This design was run with modified .lib files in place of the original ASAP7 PDK's. Gate delays, capacitances and power were changed (see the excerpt below), so these are not the results of the original ASAP7. The PDK's .lef, .gds and wire RC files are unchanged.

==> config.mk <==
export PLATFORM = asap7
export DESIGN_NAME = binary_divider_seq_flat
export DESIGN_NICKNAME = d
export VERILOG_FILES = /design/src/rtl/binary_divider_seq_if.sv /design/src/rtl/binary_divider_seq.sv /design/src/flat_wrapper.sv
export SDC_FILE = /design/constraint.sdc
export NUM_CORES = 1
export LEC_CHECK = 0
export BC_NLDM_LIB_FILES = /design/modified/asap7sc7p5t_AO_RVT_FF_nldm_211120.lib /design/modified/asap7sc7p5t_INVBUF_RVT_FF_nldm_220122.lib /design/modified/asap7sc7p5t_OA_RVT_FF_nldm_211120.lib /design/modified/asap7sc7p5t_SIMPLE_RVT_FF_nldm_211120.lib /design/modified/asap7sc7p5t_SEQ_RVT_FF_nldm_220123.lib
export BUFFER_PORTS_ARGS = -buffer_cell BUFx2_ASAP7_75t_R
export CAP_MARGIN = 25
export CORE_MARGIN = 0.5
export CORE_UTILIZATION = 40
export CORNER = BC
export DETAILED_ROUTE_END_ITERATION = 10
export PLACE_DENSITY = 0.72
export SKIP_CTS_REPAIR_TIMING = 1
export SYNTH_ARGS = -nofsm -noshare
export SYNTH_HDL_FRONTEND = slang
export SYNTH_SLANG_ARGS = --single-unit
==> constraint.sdc <==
# times in ps, capacitances in fF
create_clock -name clk -period 290 [get_ports clk]
set_clock_uncertainty 15 [all_clocks]
set_input_delay 43.5 -clock clk [delete_from_list [all_inputs] [get_ports clk]]
set_output_delay 43.5 -clock clk [all_outputs]
set_load 2 [all_outputs]
==> src/rtl/binary_divider_seq_if.sv <==
// Handshake and operand/result bundle for the 8-by-4 sequential divider.
// The requester drives start and operands; the divider returns results and status.
interface binary_divider_seq_if;
    logic       start;
    logic [7:0] dividend;
    logic [3:0] divisor;
    logic [7:0] quotient;
    logic [3:0] remainder;
    logic       busy;
    logic       done;
    logic       div_by_zero;

    modport master (
        output start, dividend, divisor,
        input  quotient, remainder, busy, done, div_by_zero
    );

    modport slave (
        input  start, dividend, divisor,
        output quotient, remainder, busy, done, div_by_zero
    );
endinterface

==> src/rtl/binary_divider_seq.sv <==
// Sequential restoring divider: 8-bit dividend by 4-bit divisor, one quotient bit per clock.
// IDLE accepts a request, RUN iterates 8 times MSB first, DONE presents the result for one cycle.
module binary_divider_seq (
    input  logic                  clk,
    input  logic                  rst,
    binary_divider_seq_if.slave   bus
);
    typedef enum logic [1:0] {
        IDLE = 2'd0,
        RUN  = 2'd1,
        DONE = 2'd2
    } state_t;

    state_t     state_reg, state_next;
    logic [7:0] dividend_reg, dividend_next;
    logic [3:0] divisor_reg, divisor_next;
    logic [4:0] p_reg, p_next;
    logic [7:0] q_reg, q_next;
    logic [2:0] count_reg, count_next;
    logic [7:0] quotient_reg, quotient_next;
    logic [3:0] remainder_reg, remainder_next;
    logic       dbz_reg, dbz_next;

    logic [4:0] p_shift;
    logic [4:0] p_sub;
    logic       q_bit;
    logic [4:0] p_step;
    logic [7:0] q_step;

    // One restoring step; the working dividend shifts left so bit 7 is always the next bit.
    always_comb begin
        p_shift = {p_reg[3:0], dividend_reg[7]};
        p_sub   = p_shift - {1'b0, divisor_reg};
        q_bit   = (p_shift >= {1'b0, divisor_reg});
        p_step  = q_bit ? p_sub : p_shift;
        q_step  = {q_reg[6:0], q_bit};
    end

    always_comb begin
        state_next     = state_reg;
        dividend_next  = dividend_reg;
        divisor_next   = divisor_reg;
        p_next         = p_reg;
        q_next         = q_reg;
        count_next     = count_reg;
        quotient_next  = quotient_reg;
        remainder_next = remainder_reg;
        dbz_next       = dbz_reg;

        case (state_reg)
            IDLE: begin
                if (bus.start) begin
                    dividend_next  = bus.dividend;
                    divisor_next   = bus.divisor;
                    p_next         = 5'd0;
                    q_next         = 8'd0;
                    count_next     = 3'd0;
                    remainder_next = 4'd0;
                    if (bus.divisor == 4'd0) begin
                        state_next    = DONE;
                        quotient_next = 8'hFF;
                        dbz_next      = 1'b1;
                    end else begin
                        state_next    = RUN;
                        quotient_next = 8'd0;
                        dbz_next      = 1'b0;
                    end
                end
            end
            RUN: begin
                p_next        = p_step;
                q_next        = q_step;
                dividend_next = {dividend_reg[6:0], 1'b0};
                count_next    = count_reg + 3'd1;
                // Results reach the outputs only on the final step.
                if (count_reg == 3'd7) begin
                    state_next     = DONE;
                    quotient_next  = q_step;
                    remainder_next = p_step[3:0];
                end
            end
            DONE: begin
                state_next = IDLE;
            end
            default: begin
                state_next = IDLE;
            end
        endcase
    end

    always_ff @(posedge clk or posedge rst) begin
        if (rst) begin
            state_reg     <= IDLE;
            dividend_reg  <= 8'd0;
            divisor_reg   <= 4'd0;
            p_reg         <= 5'd0;
            q_reg         <= 8'd0;
            count_reg     <= 3'd0;
            quotient_reg  <= 8'd0;
            remainder_reg <= 4'd0;
            dbz_reg       <= 1'b0;
        end else begin
            state_reg     <= state_next;
            dividend_reg  <= dividend_next;
            divisor_reg   <= divisor_next;
            p_reg         <= p_next;
            q_reg         <= q_next;
            count_reg     <= count_next;
            quotient_reg  <= quotient_next;
            remainder_reg <= remainder_next;
            dbz_reg       <= dbz_next;
        end
    end

    assign bus.quotient    = quotient_reg;
    assign bus.remainder   = remainder_reg;
    assign bus.div_by_zero = dbz_reg;
    assign bus.busy        = (state_reg == RUN);
    assign bus.done        = (state_reg == DONE);
endmodule
==> src/flat_wrapper.sv <==
// flat-port wrapper written by rule: the top's interface ports become plain ports
module binary_divider_seq_flat 
  (clk, rst, bus_start, bus_dividend, bus_divisor, bus_quotient, bus_remainder, bus_busy, bus_done, bus_div_by_zero);
  binary_divider_seq_if bus_i ();
  input  logic clk;
  input  logic rst;
  input wire logic [$bits(bus_i.start)-1:0] bus_start;
  input wire logic [$bits(bus_i.dividend)-1:0] bus_dividend;
  input wire logic [$bits(bus_i.divisor)-1:0] bus_divisor;
  output wire logic [$bits(bus_i.quotient)-1:0] bus_quotient;
  output wire logic [$bits(bus_i.remainder)-1:0] bus_remainder;
  output wire logic [$bits(bus_i.busy)-1:0] bus_busy;
  output wire logic [$bits(bus_i.done)-1:0] bus_done;
  output wire logic [$bits(bus_i.div_by_zero)-1:0] bus_div_by_zero;
  assign bus_i.start = bus_start;
  assign bus_i.dividend = bus_dividend;
  assign bus_i.divisor = bus_divisor;
  assign bus_quotient = bus_i.quotient;
  assign bus_remainder = bus_i.remainder;
  assign bus_busy = bus_i.busy;
  assign bus_done = bus_i.done;
  assign bus_div_by_zero = bus_i.div_by_zero;
  binary_divider_seq u_core (.clk(clk), .rst(rst), .bus(bus_i));
endmodule
==> asap7_excerpts/config.mk <==
# From asap7/config.mk (excerpt)
# A value set with ?= is a default, which the design's own settings replace.
export DONT_USE_CELLS          = *x1p*_ASAP7* *xp*_ASAP7*
export DONT_USE_CELLS          += SDF* ICG*
export IO_PLACER_H             ?= M4
export IO_PLACER_V             ?= M5
export PLACE_DENSITY ?= 0.60
export MIN_ROUTING_LAYER       ?= M2
export MIN_CLK_ROUTING_LAYER   ?= M4
export MAX_ROUTING_LAYER       ?= M7
==> asap7_excerpts/tech.lef <==
# From asap7/lef/asap7_tech_1x_201209.lef (excerpt)
LAYER M1
  TYPE ROUTING ;
  DIRECTION VERTICAL ;
  PITCH 0.036 ;
  WIDTH 0.018 ;
END M1
LAYER M2
  TYPE ROUTING ;
  DIRECTION HORIZONTAL ;
  WIDTH 0.018 ;
  PITCH 0.045 0.036 ;
END M2
LAYER M3
  TYPE ROUTING ;
  DIRECTION VERTICAL ;
  PITCH 0.036 ;
  WIDTH 0.018 ;
END M3
LAYER M4
  TYPE ROUTING ;
  DIRECTION HORIZONTAL ;
  PITCH 0.048 ;
  WIDTH 0.024 ;
END M4
LAYER M5
  TYPE ROUTING ;
  DIRECTION VERTICAL ;
  PITCH 0.048 ;
  WIDTH 0.024 ;
END M5
LAYER M6
  TYPE ROUTING ;
  DIRECTION HORIZONTAL ;
  PITCH 0.064 ;
  WIDTH 0.032 ;
END M6
LAYER M7
  TYPE ROUTING ;
  DIRECTION VERTICAL ;
  PITCH 0.064 ;
  WIDTH 0.032 ;
  TYPE ROUTING ;
  DIRECTION VERTICAL ;
END M7
# From asap7/lef/asap7sc7p5t_28_R_1x_220121a.lef (excerpt)
SITE asap7sc7p5t
  CLASS CORE ;
  SIZE 0.054 BY 0.270 ;
END asap7sc7p5t
==> asap7_excerpts/setRC.tcl <==
# From asap7/setRC.tcl (excerpt)
# Resistance in kohm and capacitance in fF, per um of wire. Final timing uses extracted values instead.
set_layer_rc -layer M2 -resistance 4.62311E-02 -capacitance 1.84542E-01
set_layer_rc -layer M3 -resistance 3.63251E-02 -capacitance 1.53955E-01
set_layer_rc -layer M4 -resistance 2.03083E-02 -capacitance 1.89434E-01
set_layer_rc -layer M5 -resistance 1.93005E-02 -capacitance 1.71593E-01
set_layer_rc -layer M6 -resistance 1.18619E-02 -capacitance 1.76146E-01
set_layer_rc -layer M7 -resistance 1.25311E-02 -capacitance 1.47030E-01
set_wire_rc -signal -resistance 3.23151E-02 -capacitance 1.73323E-01
set_wire_rc -clock -resistance 5.13971E-02 -capacitance 1.44549E-01
==> asap7_excerpts/modified/cells.lib <==
/* modified .lib (not the original values) */
/* An excerpt, not the whole library; the values are the modified ones that the flow read. Cells:
   for some kinds of gate, the type with the most instances after synthesis (run 1). Some cells of
   the worst setup path after layout (run 1) are included. Delay tables are given for some arcs of
   that path, cut to the rows and columns near its slews and loads. Where several tables fit an
   arc's edges, the slowest sets its delay; tables that set no delay on this path are left out. The
   other tables are samples, cut to their first index points. All files have the units and
   conditions of the first. Other cells, attributes and tables are omitted. */
/* /design/modified/asap7sc7p5t_AO_RVT_FF_nldm_211120.lib (modified) */
library (asap7sc7p5t_AO_RVT_FF_nldm_211120) {
  delay_model : table_lookup;
  capacitive_load_unit (1,ff);
  leakage_power_unit : "1pW";
  time_unit : "1ps";
  voltage_unit : "1V";
  nom_voltage : 0.77;
  lu_table_template (delay_template_7x7_x1) {
    variable_1 : input_net_transition;
    variable_2 : total_output_net_capacitance;
  }
  power_lut_template (power_template_7x7_x1) {
    variable_1 : input_transition_time;
    variable_2 : total_output_net_capacitance;
  }
  cell (AO21x2_ASAP7_75t_R) {
    area : 0.10206;
    pin (Y) {
      direction : output;
      function : "(A1 * A2) + (B)";
      timing () {
        related_pin : "B";
        timing_sense : positive_unate;
        timing_type : combinational;
        when : "(!A1 * A2)";
        cell_fall (delay_template_7x7_x1) {
          index_1 ("10, 20, 40");
          index_2 ("1.44, 2.88");
          values ( \
            "30.3096, 34.2222", \
            "33.8412, 37.7268", \
            "39.7783, 43.8148" \
          );
        }
      }
    }
    pin (A1) {
      direction : input;
      capacitance : 0.576261;
    }
    pin (A2) {
      direction : input;
      capacitance : 0.591069;
    }
    pin (B) {
      direction : input;
      capacitance : 0.591304;
    }
  }
  cell (AOI21x1_ASAP7_75t_R) {
    area : 0.11664;
    leakage_power () {
      value : 138.155;
    }
    pin (Y) {
      direction : output;
      function : "(!A1 * !B) + (!A2 * !B)";
      internal_power () {
        related_pin : "B";
        when : "(!A1 * !A2)";
        rise_power (power_template_7x7_x1) {
          index_1 ("5, 10, 20");
          index_2 ("0.36, 0.72");
          values ( \
            "0.253344, 0.257074", \
            "0.249081, 0.25115", \
            "0.252392, 0.253132" \
          );
        }
      }
    }
    pin (A1) {
      direction : input;
      capacitance : 1.153;
    }
    pin (A2) {
      direction : input;
      capacitance : 1.01349;
    }
    pin (B) {
      direction : input;
      capacitance : 1.15471;
    }
  }
}
/* /design/modified/asap7sc7p5t_INVBUF_RVT_FF_nldm_220122.lib (modified) */
library (asap7sc7p5t_INVBUF_RVT_FF_nldm_211120) {
  lu_table_template (delay_template_7x7_x1) {
    variable_1 : input_net_transition;
    variable_2 : total_output_net_capacitance;
  }
  cell (BUFx2_ASAP7_75t_R) {
    area : 0.0729;
    leakage_power () {
      value : 97.416;
    }
    pin (Y) {
      direction : output;
      function : "A";
      timing () {
        related_pin : "A";
        timing_sense : positive_unate;
        timing_type : combinational;
        cell_rise (delay_template_7x7_x1) {
          index_1 ("5, 10, 20");
          index_2 ("1.44, 2.88");
          values ( \
            "13.3463, 15.7516", \
            "14.95, 17.3492", \
            "17.792, 20.1762" \
          );
        }
      }
    }
    pin (A) {
      direction : input;
      capacitance : 0.565501;
    }
  }
  cell (INVx1_ASAP7_75t_R) {
    area : 0.04374;
    leakage_power () {
      value : 39.7918;
    }
    pin (Y) {
      direction : output;
      function : "!A";
    }
    pin (A) {
      direction : input;
      capacitance : 0.499113;
    }
  }
  cell (INVx4_ASAP7_75t_R) {
    area : 0.08748;
    pin (Y) {
      direction : output;
      function : "!A";
      timing () {
        related_pin : "A";
        timing_sense : negative_unate;
        timing_type : combinational;
        cell_fall (delay_template_7x7_x1) {
          index_1 ("10, 20, 40");
          index_2 ("2.88, 5.76");
          values ( \
            "8.50985, 11.7459", \
            "10.6951, 14.9166", \
            "13.3822, 19.0849" \
          );
        }
      }
    }
    pin (A) {
      direction : input;
      capacitance : 1.89311;
    }
  }
}
/* /design/modified/asap7sc7p5t_OA_RVT_FF_nldm_211120.lib (modified) */
library (asap7sc7p5t_OA_RVT_FF_nldm_211120) {
  lu_table_template (delay_template_7x7_x1) {
    variable_1 : input_net_transition;
    variable_2 : total_output_net_capacitance;
  }
  power_lut_template (power_template_7x7_x1) {
    variable_1 : input_transition_time;
    variable_2 : total_output_net_capacitance;
  }
  cell (OA211x2_ASAP7_75t_R) {
    area : 0.11664;
    leakage_power () {
      value : 177.989;
    }
    pin (Y) {
      direction : output;
      function : "(A1 * B * C) + (A2 * B * C)";
      timing () {
        related_pin : "C";
        timing_sense : positive_unate;
        timing_type : combinational;
        when : "(A1 * A2 * B)";
        cell_fall (delay_template_7x7_x1) {
          index_1 ("10, 20");
          index_2 ("1.44, 2.88, 5.76");
          values ( \
            "44.4394, 48.9619, 56.134", \
            "49.5245, 54.0545, 61.2033" \
          );
        }
      }
      internal_power () {
        related_pin : "C";
        when : "(!A1 * A2 * B)";
        rise_power (power_template_7x7_x1) {
          index_1 ("5, 10");
          index_2 ("1.44, 2.88, 5.76");
          values ( \
            "0.20559, 0.210965, 0.219237", \
            "0.203684, 0.208876, 0.21722" \
          );
        }
      }
    }
    pin (A1) {
      direction : input;
      capacitance : 0.514108;
    }
    pin (A2) {
      direction : input;
      capacitance : 0.541898;
    }
    pin (B) {
      direction : input;
      capacitance : 0.415166;
    }
    pin (C) {
      direction : input;
      capacitance : 0.424898;
    }
  }
  cell (OA31x2_ASAP7_75t_R) {
    area : 0.2187;
    pin (Y) {
      direction : output;
      function : "(A1 * B1) + (A2 * B1) + (A3 * B1)";
      timing () {
        related_pin : "A1";
        timing_sense : positive_unate;
        timing_type : combinational;
        cell_fall (delay_template_7x7_x1) {
          index_1 ("10, 20, 40");
          index_2 ("2.88, 5.76, 11.52");
          values ( \
            "32.0742, 38.5693, 49.8694", \
            "34.5851, 41.0606, 52.3782", \
            "38.3707, 44.9433, 56.3603" \
          );
        }
      }
    }
    pin (A1) {
      direction : input;
      capacitance : 0.928016;
    }
    pin (A2) {
      direction : input;
      capacitance : 0.932108;
    }
    pin (A3) {
      direction : input;
      capacitance : 1.10076;
    }
    pin (B1) {
      direction : input;
      capacitance : 0.528356;
    }
  }
  cell (OAI22x1_ASAP7_75t_R) {
    area : 0.1458;
    pin (Y) {
      direction : output;
      function : "(!A1 * !A2) + (!B1 * !B2)";
      timing () {
        related_pin : "B1";
        timing_sense : negative_unate;
        timing_type : combinational;
        when : "(A1 * A2 * !B2)";
        cell_rise (delay_template_7x7_x1) {
          index_1 ("10, 20");
          index_2 ("0.72, 1.44, 2.88");
          values ( \
            "15.8937, 18.8065, 24.5839", \
            "19.04, 22.2662, 28.1809" \
          );
        }
      }
    }
    pin (A1) {
      direction : input;
      capacitance : 1.13776;
    }
    pin (A2) {
      direction : input;
      capacitance : 1.26843;
    }
    pin (B1) {
      direction : input;
      capacitance : 1.04917;
    }
    pin (B2) {
      direction : input;
      capacitance : 1.1868;
    }
  }
}
/* /design/modified/asap7sc7p5t_SIMPLE_RVT_FF_nldm_211120.lib (modified) */
library (asap7sc7p5t_SIMPLE_RVT_FF_nldm_250407) {
  lu_table_template (delay_template_7x7) {
    variable_1 : input_net_transition;
    variable_2 : total_output_net_capacitance;
  }
  cell (AND2x2_ASAP7_75t_R) {
    area : 0.08748;
    cell_leakage_power : 146.223;
    leakage_power () {
      value : 146.223;
    }
    pin (Y) {
      direction : output;
      function : "(A * B)";
      timing () {
        related_pin : "A";
        timing_sense : positive_unate;
        timing_type : combinational;
        cell_rise (delay_template_7x7) {
          index_1 ("5, 10, 20");
          index_2 ("1.44, 2.88, 5.76");
          values ( \
            "14.6598, 17.17, 21.5001", \
            "15.6383, 18.1461, 22.4705", \
            "17.3846, 19.9057, 24.2429" \
          );
        }
      }
    }
    pin (A) {
      direction : input;
      capacitance : 0.508974;
    }
    pin (B) {
      direction : input;
      capacitance : 0.51931;
    }
  }
  cell (FAx1_ASAP7_75t_R) {
    area : 0.20412;
    cell_leakage_power : 209.419;
    leakage_power () {
      value : 209.419;
    }
    pin (CON) {
      direction : output;
      function : "(!A * !B) + (!A * !CI) + (!B * !CI)";
      timing () {
        related_pin : "A";
        timing_sense : negative_unate;
        timing_type : combinational;
        cell_rise (delay_template_7x7) {
          index_1 ("5, 10");
          index_2 ("0.72, 1.44, 2.88");
          values ( \
            "19.1027, 24.2434, 34.4117", \
            "20.9445, 26.1025, 36.301" \
          );
        }
      }
    }
    pin (SN) {
      direction : output;
      function : "(A * B * !CI) + (A * !B * CI) + (!A * B * CI) + (!A * !B * !CI)";
    }
    pin (A) {
      direction : input;
      capacitance : 1.85938;
    }
    pin (B) {
      direction : input;
      capacitance : 2.0402;
    }
    pin (CI) {
      direction : input;
      capacitance : 1.50267;
    }
  }
  cell (NAND2x1_ASAP7_75t_R) {
    area : 0.08748;
    cell_leakage_power : 112.455;
    leakage_power () {
      value : 112.455;
    }
    pin (Y) {
      direction : output;
      function : "(!A) + (!B)";
      timing () {
        related_pin : "A";
        timing_sense : negative_unate;
        timing_type : combinational;
        cell_rise (delay_template_7x7) {
          index_1 ("5, 10, 20");
          index_2 ("0.72, 1.44, 2.88");
          values ( \
            "7.59984, 9.56206, 13.3763", \
            "9.2061, 11.18, 15.0203", \
            "12.0484, 14.3971, 18.3887" \
          );
        }
      }
    }
    pin (A) {
      direction : input;
      capacitance : 0.938713;
    }
    pin (B) {
      direction : input;
      capacitance : 0.940078;
    }
  }
  cell (NOR2x1_ASAP7_75t_R) {
    area : 0.08748;
    cell_leakage_power : 52.7538;
    leakage_power () {
      value : 52.7538;
    }
    pin (Y) {
      direction : output;
      function : "(!A * !B)";
      timing () {
        related_pin : "A";
        timing_sense : negative_unate;
        timing_type : combinational;
        cell_rise (delay_template_7x7) {
          index_1 ("5, 10");
          index_2 ("0.72, 1.44, 2.88");
          values ( \
            "9.95342, 12.7246, 18.1447", \
            "11.7413, 14.6009, 20.0481" \
          );
        }
      }
    }
    pin (A) {
      direction : input;
      capacitance : 0.904235;
    }
    pin (B) {
      direction : input;
      capacitance : 0.916478;
    }
  }
  cell (OR3x1_ASAP7_75t_R) {
    area : 0.08748;
    cell_leakage_power : 120.859;
    leakage_power () {
      value : 120.859;
    }
    pin (Y) {
      direction : output;
      function : "(A) + (B) + (C)";
      timing () {
        related_pin : "A";
        timing_sense : positive_unate;
        timing_type : combinational;
        cell_rise (delay_template_7x7) {
          index_1 ("5, 10");
          index_2 ("0.72, 1.44");
          values ( \
            "11.5832, 13.9967", \
            "13.215, 15.6315" \
          );
        }
      }
    }
    pin (A) {
      direction : input;
      capacitance : 0.679843;
    }
    pin (B) {
      direction : input;
      capacitance : 0.637714;
    }
    pin (C) {
      direction : input;
      capacitance : 0.672119;
    }
  }
  cell (TIEHIx1_ASAP7_75t_R) {
    area : 0.04374;
    cell_leakage_power : 0.752416;
    leakage_power () {
      value : 0.752416;
    }
    pin (H) {
      direction : output;
      function : "1";
    }
  }
  cell (XNOR2x2_ASAP7_75t_R) {
    area : 0.16038;
    cell_leakage_power : 152.821;
    leakage_power () {
      value : 152.821;
    }
    pin (Y) {
      direction : output;
      function : "(A * B) + (!A * !B)";
      timing () {
        related_pin : "A";
        timing_sense : non_unate;
        timing_type : combinational;
        cell_rise (delay_template_7x7) {
          index_1 ("5, 10, 20");
          index_2 ("1.44, 2.88, 5.76");
          values ( \
            "24.0529, 26.6831, 31.4053", \
            "25.3932, 28.0297, 32.747", \
            "27.739, 30.372, 35.1016" \
          );
        }
      }
    }
    pin (A) {
      direction : input;
      capacitance : 1.21211;
    }
    pin (B) {
      direction : input;
      capacitance : 1.13606;
    }
  }
}
/* /design/modified/asap7sc7p5t_SEQ_RVT_FF_nldm_220123.lib (modified) */
library (asap7sc7p5t_SEQ_RVT_FF_nldm_220123) {
  lu_table_template (delay_template_7x7) {
    variable_1 : input_net_transition;
    variable_2 : total_output_net_capacitance;
  }
  power_lut_template (passive_power_template_7x1) {
    variable_1 : input_transition_time;
  }
  cell (DFFASRHQNx1_ASAP7_75t_R) {
    area : 0.37908;
    leakage_power () {
      value : 217.365;
    }
    pin (QN) {
      direction : output;
      function : "IQN";
      timing () {
        related_pin : "CLK";
        timing_sense : non_unate;
        timing_type : rising_edge;
        cell_rise (delay_template_7x7) {
          index_1 ("20, 40");
          index_2 ("0.72, 1.44, 2.88");
          values ( \
            "59.6919, 64.8283, 73.2846", \
            "65.4056, 70.5221, 78.9806" \
          );
        }
      }
    }
    pin (CLK) {
      direction : input;
      capacitance : 0.477994;
      internal_power () {
        when : "(!D * !RESETN * !SETN * !QN)";
        rise_power (passive_power_template_7x1) {
          index_1 ("5, 10");
          values ( \
            "0.197355, 0.194499" \
          );
        }
      }
    }
    pin (D) {
      direction : input;
      capacitance : 0.592258;
    }
    pin (RESETN) {
      direction : input;
      capacitance : 0.762764;
    }
    pin (SETN) {
      direction : input;
      capacitance : 1.10624;
    }
    ff (IQN,IQNN) {
      clear : "!SETN";
      clocked_on : "CLK";
      next_state : "!D";
      preset : "!RESETN";
    }
  }
}
# results with the modified .lib
Use of the excerpt's cells after synthesis (run 1)
{"lib_cell": "DFFASRHQNx1", "n": 41, "area_um2": 15.542}
{"lib_cell": "INVx1", "n": 23, "area_um2": 1.006}
{"lib_cell": "AOI21x1", "n": 18, "area_um2": 2.100}
{"lib_cell": "NAND2x1", "n": 17, "area_um2": 1.487}
{"lib_cell": "OA211x2", "n": 16, "area_um2": 1.866}
{"lib_cell": "OAI22x1", "n": 10, "area_um2": 1.458}
{"lib_cell": "BUFx2", "n": 8, "area_um2": 0.583}
{"lib_cell": "AND2x2", "n": 5, "area_um2": 0.437}
{"lib_cell": "XNOR2x2", "n": 3, "area_um2": 0.481}
{"lib_cell": "NOR2x1", "n": 3, "area_um2": 0.262}
{"lib_cell": "AO21x2", "n": 2, "area_um2": 0.204}
{"lib_cell": "OR3x1", "n": 2, "area_um2": 0.175}
{"lib_cell": "OA31x2", "n": 1, "area_um2": 0.219}
{"lib_cell": "FAx1", "n": 1, "area_um2": 0.204}
{"lib_cell": "INVx4", "n": 1, "area_um2": 0.087}
{"lib_cell": "TIEHIx1", "n": 1, "area_um2": 0.044}
{"lib_cell": "types not in the excerpt (14)", "n": 38, "area_um2": 3.922}
{"lib_cell": "all cells", "n": 190, "area_um2": 30.079}

Worst setup path after layout (run 1), arc by arc
Extracted parasitics: loads include the wires, and delays are computed at the effective capacitance, not at the whole load.
{"block": "layout_path_start", "kind": "flip-flop to flip-flop", "launch_clock_arrival_ps": 40.5}
{"lib_cell": "DFFASRHQNx1", "arc": "CLK to QN", "edges": "rise to rise", "input_wire_delay_ps": 0.0, "input_transition_ps": 28.6, "fanout": 2, "load_cap_fF": 2.72, "cell_delay_ps": 74.7, "t_out_ps": 115.2}
{"lib_cell": "INVx4", "arc": "A to Y", "edges": "rise to fall", "input_wire_delay_ps": 0.3, "input_transition_ps": 38.7, "fanout": 2, "load_cap_fF": 1.26, "cell_delay_ps": 10.0, "t_out_ps": 125.5}
{"lib_cell": "OA211x2", "arc": "C to Y", "edges": "fall to fall", "input_wire_delay_ps": 0.1, "input_transition_ps": 12.9, "fanout": 1, "load_cap_fF": 0.99, "cell_delay_ps": 44.5, "t_out_ps": 170.1}
{"lib_cell": "OA31x2", "arc": "A1 to Y", "edges": "fall to fall", "input_wire_delay_ps": 0.1, "input_transition_ps": 15.4, "fanout": 5, "load_cap_fF": 4.07, "cell_delay_ps": 35.9, "t_out_ps": 206.2}
{"lib_cell": "OA211x2", "arc": "A1 to Y", "edges": "fall to fall", "input_wire_delay_ps": 0.4, "input_transition_ps": 26.2, "fanout": 1, "load_cap_fF": 0.72, "cell_delay_ps": 39.3, "t_out_ps": 245.9}
{"lib_cell": "AO21x2", "arc": "B to Y", "edges": "fall to fall", "input_wire_delay_ps": 0.1, "input_transition_ps": 14.4, "fanout": 2, "load_cap_fF": 2.21, "cell_delay_ps": 33.9, "t_out_ps": 279.8}
{"lib_cell": "OAI22x1", "arc": "B1 to Y", "edges": "fall to rise", "input_wire_delay_ps": 0.1, "input_transition_ps": 16.8, "fanout": 1, "load_cap_fF": 0.65, "cell_delay_ps": 17.7, "t_out_ps": 297.7}
{"block": "layout_capture", "t_arrival_ps": 297.7, "t_required_ps": 294.3, "slack_ps": -3.4}

# results with the modified .lib
==> metrics.md, run 1 <==
| Metric | Value |
|---|---|
| Status | complete, but fails checks |
| Violated checks | negative hold slack, negative setup slack |
| Area grow syn2layout | 26.90% |
| Clock transition at path regs | 29 ps |
| NetSw | between 500 and 600 uW |
| Wire per inst | between 1 and 1.5 um |
| Setup WS post-layout | -3.430 ps |
| Max capacitance violation total | 0 |
| Post-synthesis xor/xnor area fraction | 0.01600 |
| Largest cells by area after synthesis | DFFASRHQNx1 52%, AOI21x1 7.0%, OA211x2 6.2%, NAND2x1 4.9%, OAI22x1 4.8% |
| Ys flop type | DFFASRHQNx1 |
| CTS tree | done |
| DRC viols | 0 |
| Adder-Cell Fraction of Synth Area | 0.01115 |
| Sequential area share after synthesis | 0.5167 |
| Finish-stage setup viols | 2 |
| Port bufs | 29 |
| Largest family of logic cells by synthesized area | compound AO/OA/AOI/OAI gates |
| Synth top area share | 0.5167 |
| Seq pwr share | 0.293 |
| Leakage | roughly 0.022 uW |
| Core Box Area | between 70 and 80 sq um |
| M2 wire length | between 150 and 200 um |
| RD Place Congestion | 0.5204 |
| Final ANT Viol Nets | 0 |
| Hold WC Path Type | input pin to asynchronous set/reset pin |
| Warnings from Yosys | 1 |
| Diode count | 0 |
| Ys async rst share | 1.000 |
| Maximum vdd drop | 6.814 mV |
| Chip height | 9.671 um |
| Mapped Area | between 30 and 40 sq um |
| Worst-Skew Late Latency | between 40 and 50 ps |
| Ratio of cells with drive above 1 in the final layout | 0.3763 |
| Switching Fraction | 0.5083 |
| Drt via density | ~6 |
| Post-synthesis simple-gate area fraction | 0.1081 |
| H-Tree Level Count | 2 |
| Num CTS Buffers | 5 |
| FILL cells | about 400 |
| Reg area | between 15 and 20 sq um |
| Max Root-Sink Buffers | 2 |
| Syn Area/Cell | 0.1583 sq um |
| Min cycle time layout | roughly 290 ps |
| Clock sink count | about 40 |
| Drt pass-1 iters | 4 |
| CP max FO | 5 |
| Hold Fails Final Rpt | 6 |
| Total congestion overflow | 0 |
| Initial Util | 0.4185 |
| Setup tns final | -5.483 ps |
| Internal Power | 490.6 uW |
| I/O pins | 30 |
| First-pass GRT wire length | 845 um |
| Largest net degree at the start of global routing | 42 |
| Nets | between 300 and 400 |
| WL M4 | about 34 um |
| Die Footprint | around 94 sq um |
| Startpoint Class | flop |
| Seq cells post-synth | slightly above 40 |
| Clock power share | 0.087 |
| RSZ-0062 raised after global routing | yes |
| Most frequent cells after synthesis | 41 x DFFASRHQNx1, 23 x INVx1, 18 x AOI21x1 |
| Syn Inst Count | 190 |
| Post-DP HPWL | 368.9 um |
| Root buf cell | BUFx2 |
| Power, Total | 997.8 uW |
| Cell taking the most area after synthesis | DFFASRHQNx1 |
| Total Wirelength | between 400 and 500 um |
| Die X | between 9 and 10 um |
| WP data required | between 200 and 300 ps |
| Non-Filler Instances | 349 |
| Vias post-DR | between 2000 and 2500 |
| DR top layer | M5 |
| Most common cell in the netlist | DFFASRHQNx1 |
| Starting DRT DRC Count | 6 |
| Routed length on M3 | 258 um |
| Dpl cells | approximately 340 |
| CP Capture Type | flop |
| Worst-Margin Slew | roughly 99 ps |
| CP Class | flop to flop |
| Achievable Freq | between 3000 and 4000 MHz |
| Rows | 31 |
| GRT Total Usage | 0.07343 |
| Multi-input logic area | around 13 sq um |
| WP data arrival | 298 ps |
| Count of cell types in the netlist | 30 |
| Vias in the first global route | just under 2000 |
| Worst hold slack | -1.157 ps |
| Max_slew headroom | 0.6899 |
| Comb pwr share | 0.620 |
| Power Density | about 26000 nW/um^2 |
| Final core utilization | 0.5311 |
| Fin. max-slew vios | 0 |
| Final Cycle Share | 1.012 |
| Compound-Gate Fraction of Synth Area | 0.2889 |
## through the flow
step                cell area (sq um)  setup WS [ps]  hold WS (ps)
floorplan                       31.84         -10.73         37.32
global placement                37.11          3.794         41.60
detailed placement              37.11          1.805         42.08
CTS                             37.72         -3.077       0.05552
global route                    38.17         -8.709       0.08523
finish                          38.17         -3.430        -1.157
## critical path, cell delays in order (launching register included)
cell         delay, ps
DFFASRHQNx1         75
INVx4               10
OA211x2             45
OA31x2              36
OA211x2             39
AO21x2              34
OAI22x1             18
## cells in the final DEF, fill, tap and decap left out
cell type,instances
INVx6,1
TIEHIx1,41
OA22x2,1
AOI21x1,18
OA21x2,9
OA31x2,1
AND2x2,5
OAI21x1,6
OR3x1,2
AO21x1,8
OA211x2,16
INVx4,1
BUFx2,39
AND4x1,2
OR2x2,1
BUFx3,23
INVx3,1
OR4x1,1
AND3x1,3
AO21x2,2
OAI22x1,10
AO32x1,2
NAND2x1,17
XNOR2x2,3
OR5x1,1
AOI22x1,1
MAJx2,1
FAx1,1
DFFASRHQNx1,41
INVx2,3
INVx1,22
NOR2x1,3
OR4x2,1
## path summary, 6_finish.rpt
kind | to | cells past startpoint | startpoint | slack [ps]
min in group clk | u_core.dividend_reg[0] | 3 | bus_dividend[0] | 14
max in group asynchronous | u_core.p_reg[3] | 3 | rst | 225
hold reg to reg | u_core.bus.quotient[0] | 1 | u_core.bus.quotient[0] | 41
setup reg to reg | u_core.p_reg[1] | 6 | u_core.divisor_reg[0] | -3
setup / recovery | u_core.p_reg[1] | 6 | u_core.divisor_reg[0] | -3
hold / removal | u_core.dividend_reg[3] | 3 | rst | -1
## cell type report
type | instances | share of cell area
well taps | 62 | 0.04736
clock buffers | 5 | 0.009549
clock inverters | 3 | 0.006494
inverters | 25 | 0.03056
flip-flops and latches | 41 | 0.4072
repair buffers | 57 | 0.1176
multi-input cells | 115 | 0.3342
tie cells | 41 | 0.04698
## cell families after synthesis
logic type,after synthesis
other cells,1
fa+ha+maj,2
flops,41
simple gates,36
xor+xnor,3
buf+inv,33
compound gates,74
## routing by layer
| metal | vias up | track usage |
|---|---|---|
| M7 | - | 0 |
| M6 | 0 | 0 |
| M5 | 0 | 0.02172 |
| M4 | 17 | 0.01863 |
| M3 | 87 | 0.1457 |
| M2 | 1171 | 0.1728 |
| M1 | 808 | - |
## power groups by stage
stage               sequential [uW]  clock [uW]  combinational, uW
floorplan                       301           0                481
global placement                296           0                610
detailed placement              297           0                615
CTS                             293        90.2                616
global route                    300        96.6                655
finish                          292        87.0                619
Power figures use the tool's default switching activity.
==> run 2: changes to the inputs <==
--- a/config.mk
+++ b/config.mk
@@ -9,10 +9,10 @@
 export BUFFER_PORTS_ARGS = -buffer_cell BUFx2_ASAP7_75t_R
 export CAP_MARGIN = 25
 export CORE_MARGIN = 0.5
-export CORE_UTILIZATION = 40
+export CORE_UTILIZATION = 50
 export CORNER = BC
 export DETAILED_ROUTE_END_ITERATION = 10
-export PLACE_DENSITY = 0.72
+export PLACE_DENSITY = 0.84
 export SKIP_CTS_REPAIR_TIMING = 1
 export SYNTH_ARGS = -nofsm -noshare
 export SYNTH_HDL_FRONTEND = slang
# results with the modified .lib
==> run 2 against run 1 <==
Net effect:
- the run still ends with negative hold slack, negative setup slack unresolved
- setup slack improved by 1.9 ps
- final area shrank 0.53%
- non-clock buffer count shrank 2
- total power grew 0.85%
- via count up 2.6%
- critical endpoint unchanged
- highest routed layer unchanged
==> metrics.md, run 2 (synthesized netlist as in run 1, its figures left out) <==
| Metric | Value |
|---|---|
| Status | complete, but fails checks (unchanged) |
| Violated checks | negative hold slack, negative setup slack (unchanged) |
| Setup WS post-layout | -1.488 ps (was -3.430 ps) |
| Largest net degree at the start of global routing | 42 (unchanged) |
| Max Root-Sink Buffers | 2 (unchanged) |
| Total congestion overflow | 0 (unchanged) |
| RD Place Congestion | 0.5020 (was 0.5204) |
| WP data arrival | 298 ps (about the same) |
| Starting DRT DRC Count | 39 (was 6) |
| Clock sink count | 41 (unchanged) |
| Final instance area | 37.97 sq um (was 38.17 sq um) |
| Port bufs | 29 (unchanged) |
| Core Box Area | 57.97 sq um (was 71.86 sq um) |
| R2r worst-path depth | 6 (unchanged) |
| Routed length on M3 | 271 um (was 258 um) |
| Area post-placement | 36.90 sq um (was 37.11 sq um) |
| Num CTS Buffers | 5 (unchanged) |
| Commonest cells after routing, fill and taps aside | 41 x DFFASRHQNx1, 41 x TIEHIx1, 38 x BUFx2 (was 41 x DFFASRHQNx1, 41 x TIEHIx1, 39 x BUFx2) |
| Final Cycle Share | 1.005 (was 1.012) |
| Wire per inst | 1.490 um (was 1.424 um) |
| Min cycle time layout | 291.5 ps (was 293.4 ps) |
| WL M4 | 46 um (was 34 um) |
| Drt via density | 6.270 (was 5.968) |
| Drt pass-1 iters | 5 (was 4) |
| Pre-CTS setup slack | 2.514 ps (was 1.805 ps) |
| Vias in the first global route | 1960 (was 1945) |
| Die Footprint | 76.67 sq um (was 93.53 sq um) |
| Vias post-DR | 2138 (was 2083) |
| Startpoint Class | flop (unchanged) |
| Achievable Freq | 3431 MHz (was 3408 MHz) |
| RSZ-0062 raised after global routing | yes (unchanged) |
| Critical path origin | u_core.divisor_reg[0] (unchanged) |
| Rows | 28 (was 31) |
| Power Density | 26510 nW/um^2 (was 26140 nW/um^2) |
| Worst-Margin Slew | 92.66 ps (was 99.23 ps) |
| Setup tns final | -1.857 ps (was -5.483 ps) |
| End of the critical path | u_core.p_reg[1] (unchanged) |
| H-Tree Level Count | 2 (unchanged) |
| Max capacitance violation total | 0 (unchanged) |
| First-pass GRT wire length | 855 um (was 845 um) |
| DRC viols | 0 (unchanged) |
| Post-DP HPWL | 386.1 um (was 368.9 um) |
| Final ANT Viol Nets | 0 (unchanged) |
| Hold WC Path Type | input pin to asynchronous set/reset pin (unchanged) |
| Final core utilization | 0.6549 (was 0.5311) |
| CP Class | flop to flop (unchanged) |
| Max_slew headroom | 0.7104 (was 0.6899) |
| Ratio of cells with drive above 1 in the final layout | 0.3719 (was 0.3763) |
| M2 wire length | 177 um (was 192 um) |
| Diode count | 0 (unchanged) |
| Clock transition at path regs | 28 ps (was 29 ps) |
| Area grow syn2layout | 26.22% (was 26.90%) |
| Worst hold slack | -0.6822 ps (was -1.157 ps) |
| Hold Fails Final Rpt | 2 (was 6) |
| Chip height | 8.756 um (was 9.671 um) |
| CTS tree | done (unchanged) |
| GRT Total Usage | 0.08745 (was 0.07343) |
| CP max FO | 5 (unchanged) |
| Worst r2r dst | u_core.p_reg[1] (unchanged) |
| Leakage | 0.02222 uW (was 0.02218 uW) |
| Initial Util | 0.5189 (was 0.4185) |
| CP Capture Type | flop (unchanged) |
| Root buf cell | BUFx2 (unchanged) |
| Reg2reg start | u_core.divisor_reg[0] (unchanged) |
| Finish-stage setup viols | 2 (unchanged) |
| I/O pins | 30 (unchanged) |
| FILL cells | 293 (was 392) |
| WP data required | 296 ps (was 294 ps) |
| Worst-Skew Late Latency | 42 ps (was 41 ps) |
| Fin. max-slew vios | 0 (unchanged) |
| Total Wirelength | 508 um (was 497 um) |
| Maximum vdd drop | 6.966 mV (was 6.814 mV) |
| Die X | 8.756 um (was 9.671 um) |
| Setup slack, reg-to-reg | -1 ps (was -3 ps) |
| Nets | 300 (was 302) |
run 2: changes by cell type in the layout (fill, tap and decap cells not counted), sizes merged:
cell,delta
BUF,-2
run 2: metrics by stage:
stage               cells  total power, uW
finish                341             1006
global route          341             1051
CTS                   336             1002
detailed placement    328            913.0
global placement      328            900.7
floorplan             230            781.8
run 2: worst max-delay path, cell delays in order, from the launching register on:
cell and delay [ps]:
DFFASRHQNx1 74, INVx4 10, OA211x2 44, OA31x2 36, OA211x2 39, AO21x2 34
OAI22x1 18
run 2: cell type report:
class	instances	area, sq um	share of cell area
inverters	25	1.181	0.03111
repair buffers	55	4.389	0.1156
clock buffers	5	0.3645	0.009601
flip-flops and latches	41	15.54	0.4094
well taps	56	1.633	0.04301
tie cells	41	1.793	0.04724
multi-input cells	115	12.82	0.3376
clock inverters	3	0.2479	0.006528
run 2: worst min path at each step:
stage,slack (ps),from,cells past startpoint,end
2_1_floorplan,37,bus_divisor[2],1,u_core.divisor_reg[2]
3_3_place_gp,42,u_core.bus.quotient[0],1,u_core.bus.quotient[0]
3_5_place_dp,42,u_core.bus.quotient[0],1,u_core.bus.quotient[0]
4_1_cts,-0.5,bus_dividend[0],2,u_core.dividend_reg[0]
5_1_grt,0.3,bus_divisor[2],2,u_core.divisor_reg[2]
6_report,-0.7,rst,3,u_core.q_reg[5]
run 2: power breakdown:
group / total (uW) / switching (uW) / internal (uW) / leakage, uW
clock network: 88.7 / 70.2 / 18.5 / 0.000462
logic: 627 / 368 / 260 / 0.0164
registers: 290 / 79.0 / 211 / 0.00535
run 2: metal layers:
metal / track usage / up-vias / share of wire
M1: - / 804 / -
M2: 0.1927 / 1162 / 0.35
M3: 0.1833 / 148 / 0.53
M4: 0.02421 / 24 / 0.091
M5: 0.02751 / 0 / 0.024
M6: 0 / 0 / 0
M7: 0 / - / 0
==> run 3: changes to the inputs <==
--- a/config.mk
+++ b/config.mk
@@ -12,7 +12,7 @@
 export CORE_UTILIZATION = 50
 export CORNER = BC
 export DETAILED_ROUTE_END_ITERATION = 10
-export PLACE_DENSITY = 0.84
+export PLACE_DENSITY = 0.81
 export SKIP_CTS_REPAIR_TIMING = 1
 export SYNTH_ARGS = -nofsm -noshare
 export SYNTH_HDL_FRONTEND = slang
==> constraint.sdc (replaced) <==
# times in ps, capacitances in fF
create_clock -name clk -period 332 [get_ports clk]
set_clock_uncertainty 15 [all_clocks]
set_input_delay 49.8 -clock clk [delete_from_list [all_inputs] [get_ports clk]]
set_output_delay 49.8 -clock clk [all_outputs]
set_load 2 [all_outputs]
# results with the modified .lib
==> run 3 against run 2 <==
Net effect:
- the run now ends clean
- maximum frequency down 8.5%
- setup slack gained 15 ps
- first-iteration DRC count fell by 10%
- sequential power decreased by 9.0%
- largest cell class unchanged
- largest power group unchanged
- highest routed layer unchanged
==> metrics.md, run 3 (synthesized netlist as in run 1, its figures left out) <==
| Metric | Value |
|---|---|
| Setup tns final | 0 ps (was -1.857 ps) |
| Hold WC Path Type | input pin to asynchronous set/reset pin (unchanged) |
| Min cycle time layout | 318.4 ps (was 291.5 ps) |
| Root buf cell | BUFx2 (unchanged) |
| Port bufs | 29 (unchanged) |
| Hold Fails Final Rpt | 0 (was 2) |
| Total congestion overflow | 0 (unchanged) |
| RD Place Congestion | 0.5187 (was 0.5020) |
| Maximum vdd drop | 4.847 mV (was 6.966 mV) |
| RSZ-0062 raised after global routing | no (was yes) |
| Startpoint Class | flop (unchanged) |
| M2 wire length | 175 um (was 177 um) |
| Num CTS Buffers | 5 (unchanged) |
| Ratio of cells with drive above 1 in the final layout | 0.3246 (was 0.3719) |
| Status | complete, no violations (was complete, but fails checks) |
| Clock transition at path regs | 28 ps (about the same) |
| CP Class | flop to flop (unchanged) |
| Clock sink count | 41 (unchanged) |
| Total Wirelength | 477 um (was 508 um) |
| Largest net degree at the start of global routing | 42 (unchanged) |
| GRT Total Usage | 0.08339 (was 0.08745) |
| Finish-stage setup viols | 0 (was 2) |
| Power, Total | 831.0 uW (was 1006 uW) |
| Initial Util | 0.5189 (unchanged) |
| Dpl cells | 316 (was 328) |
| Commonest cells after routing, fill and taps aside | 41 x DFFASRHQNx1, 41 x TIEHIx1, 34 x BUFx2 (was 41 x DFFASRHQNx1, 41 x TIEHIx1, 38 x BUFx2) |
| CP Capture Type | flop (unchanged) |
| FILL cells | 325 (was 293) |
| Wire per inst | 1.472 um (was 1.490 um) |
| Post-DP HPWL | 358.7 um (was 386.1 um) |
| Die X | 8.756 um (unchanged) |
| Rows | 28 (unchanged) |
| Diode count | 0 (unchanged) |
| WL M4 | 42 um (was 46 um) |
| WP data arrival | 323 ps (was 298 ps) |
| Final ANT Viol Nets | 0 (unchanged) |
| I/O pins | 30 (unchanged) |
| DRC viols | 0 (unchanged) |
| Power Density | 22870 nW/um^2 (was 26510 nW/um^2) |
| Achievable Freq | 3140 MHz (was 3431 MHz) |
| Fin. max-slew vios | 0 (unchanged) |
| Max capacitance violation total | 0 (unchanged) |
| Die Footprint | 76.67 sq um (unchanged) |
| Leakage | 0.02060 uW (was 0.02222 uW) |
| Drt via density | 6.105 (was 6.270) |
| WP data required | 337 ps (was 296 ps) |
| Worst-Margin Slew | 102.7 ps (was 92.66 ps) |
| H-Tree Level Count | 2 (unchanged) |
| Nets | 283 (was 300) |
| CP max FO | 8 (was 5) |
| Max Root-Sink Buffers | 2 (unchanged) |
| Starting DRT DRC Count | 35 (was 39) |
| Max_slew headroom | 0.6789 (was 0.7104) |
| Core Box Area | 57.97 sq um (unchanged) |
| CTS tree | done (unchanged) |
| Routed length on M3 | 244 um (was 271 um) |
| First-pass GRT wire length | 815 um (was 855 um) |
| Vias in the first global route | 1873 (was 1960) |
| Area grow syn2layout | 20.79% (was 26.22%) |
| Drt pass-1 iters | 4 (was 5) |
| Non-Filler Instances | 324 (was 341) |
| Vias post-DR | 1978 (was 2138) |
| Chip height | 8.756 um (unchanged) |
| Worst-Skew Late Latency | 40 ps (was 42 ps) |
| Final Cycle Share | 0.9591 (was 1.005) |
run 3: cell types whose count changed in the layout (fill, tap and decap cells not counted):
cell and change:
INVx1 +1, INVx4 +1, INVx5 -2, INVx2 +1, NAND2x1 +1, BUFx6f -1
INVx3 -1, BUFx3 -12, BUFx2 -4, NAND2x2 -1
run 3: area by class of cell:
type,count,area [sq um],share of cell area
multi-input cells,115,12.76,0.3511
clock buffers,5,0.3645,0.01003
well taps,56,1.633,0.04494
repair buffers,38,2.901,0.07986
clock inverters,3,0.1895,0.005217
tie cells,41,1.793,0.04936
inverters,25,1.152,0.03170
flip-flops and latches,41,15.54,0.4278
run 3: worst max-delay path: stages, from the launching register on:
cell         delay (ps)
DFFASRHQNx1          74
INVx1                22
OA211x2              44
OA31x2               42
OA211x2              46
AO21x2               34
OAI22x1              19
run 3: path summary, 6_finish.rpt:
kind	endpoint	startpoint	slack, ps	depth (start not counted)
worst min-delay path	u_core.dividend_reg[3]	rst	6	3
worst max register to register	u_core.bus.remainder[1]	u_core.divisor_reg[1]	14	6
worst max-delay path	u_core.bus.remainder[1]	u_core.divisor_reg[1]	14	6
worst min register to register	u_core.bus.quotient[0]	u_core.bus.quotient[0]	42	1
max in group asynchronous	u_core.p_reg[3]	rst	263	3
min in group clk	u_core.dividend_reg[0]	bus_dividend[0]	9	2
run 3: power breakdown:
part / switching [uW] / internal, uW
combinational: 293 / 203
sequential: 79.5 / 185
clock: 56.7 / 14.5
run 3: through the flow:
step | utilization | hold slack (ps) | cell area (sq um) | worst slack, ps
after floorplan | - | 39.82 | 31.83 | 24.02
after global placement | 0.6172 | 41.57 | 35.78 | 23.12
after detailed placement | 0.6172 | 42.37 | 35.78 | 16.70
after CTS | 0.6268 | 8.167 | 36.33 | 13.19
after global routing | 0.6268 | 5.517 | 36.33 | 6.947
final | 0.6268 | 5.513 | 36.33 | 13.57
run 3: metal layers:
| metal | up-vias | GRT usage | share of wire |
|---|---|---|---|
| M3 | 100 | 0.1663 | 0.51 |
| M6 | 0 | 0 | 0 |
| M1 | 770 | - | - |
| M5 | 0 | 0.03088 | 0.031 |
| M7 | - | 0 | 0 |
| M4 | 20 | 0.02259 | 0.088 |
| M2 | 1088 | 0.1904 | 0.37 |
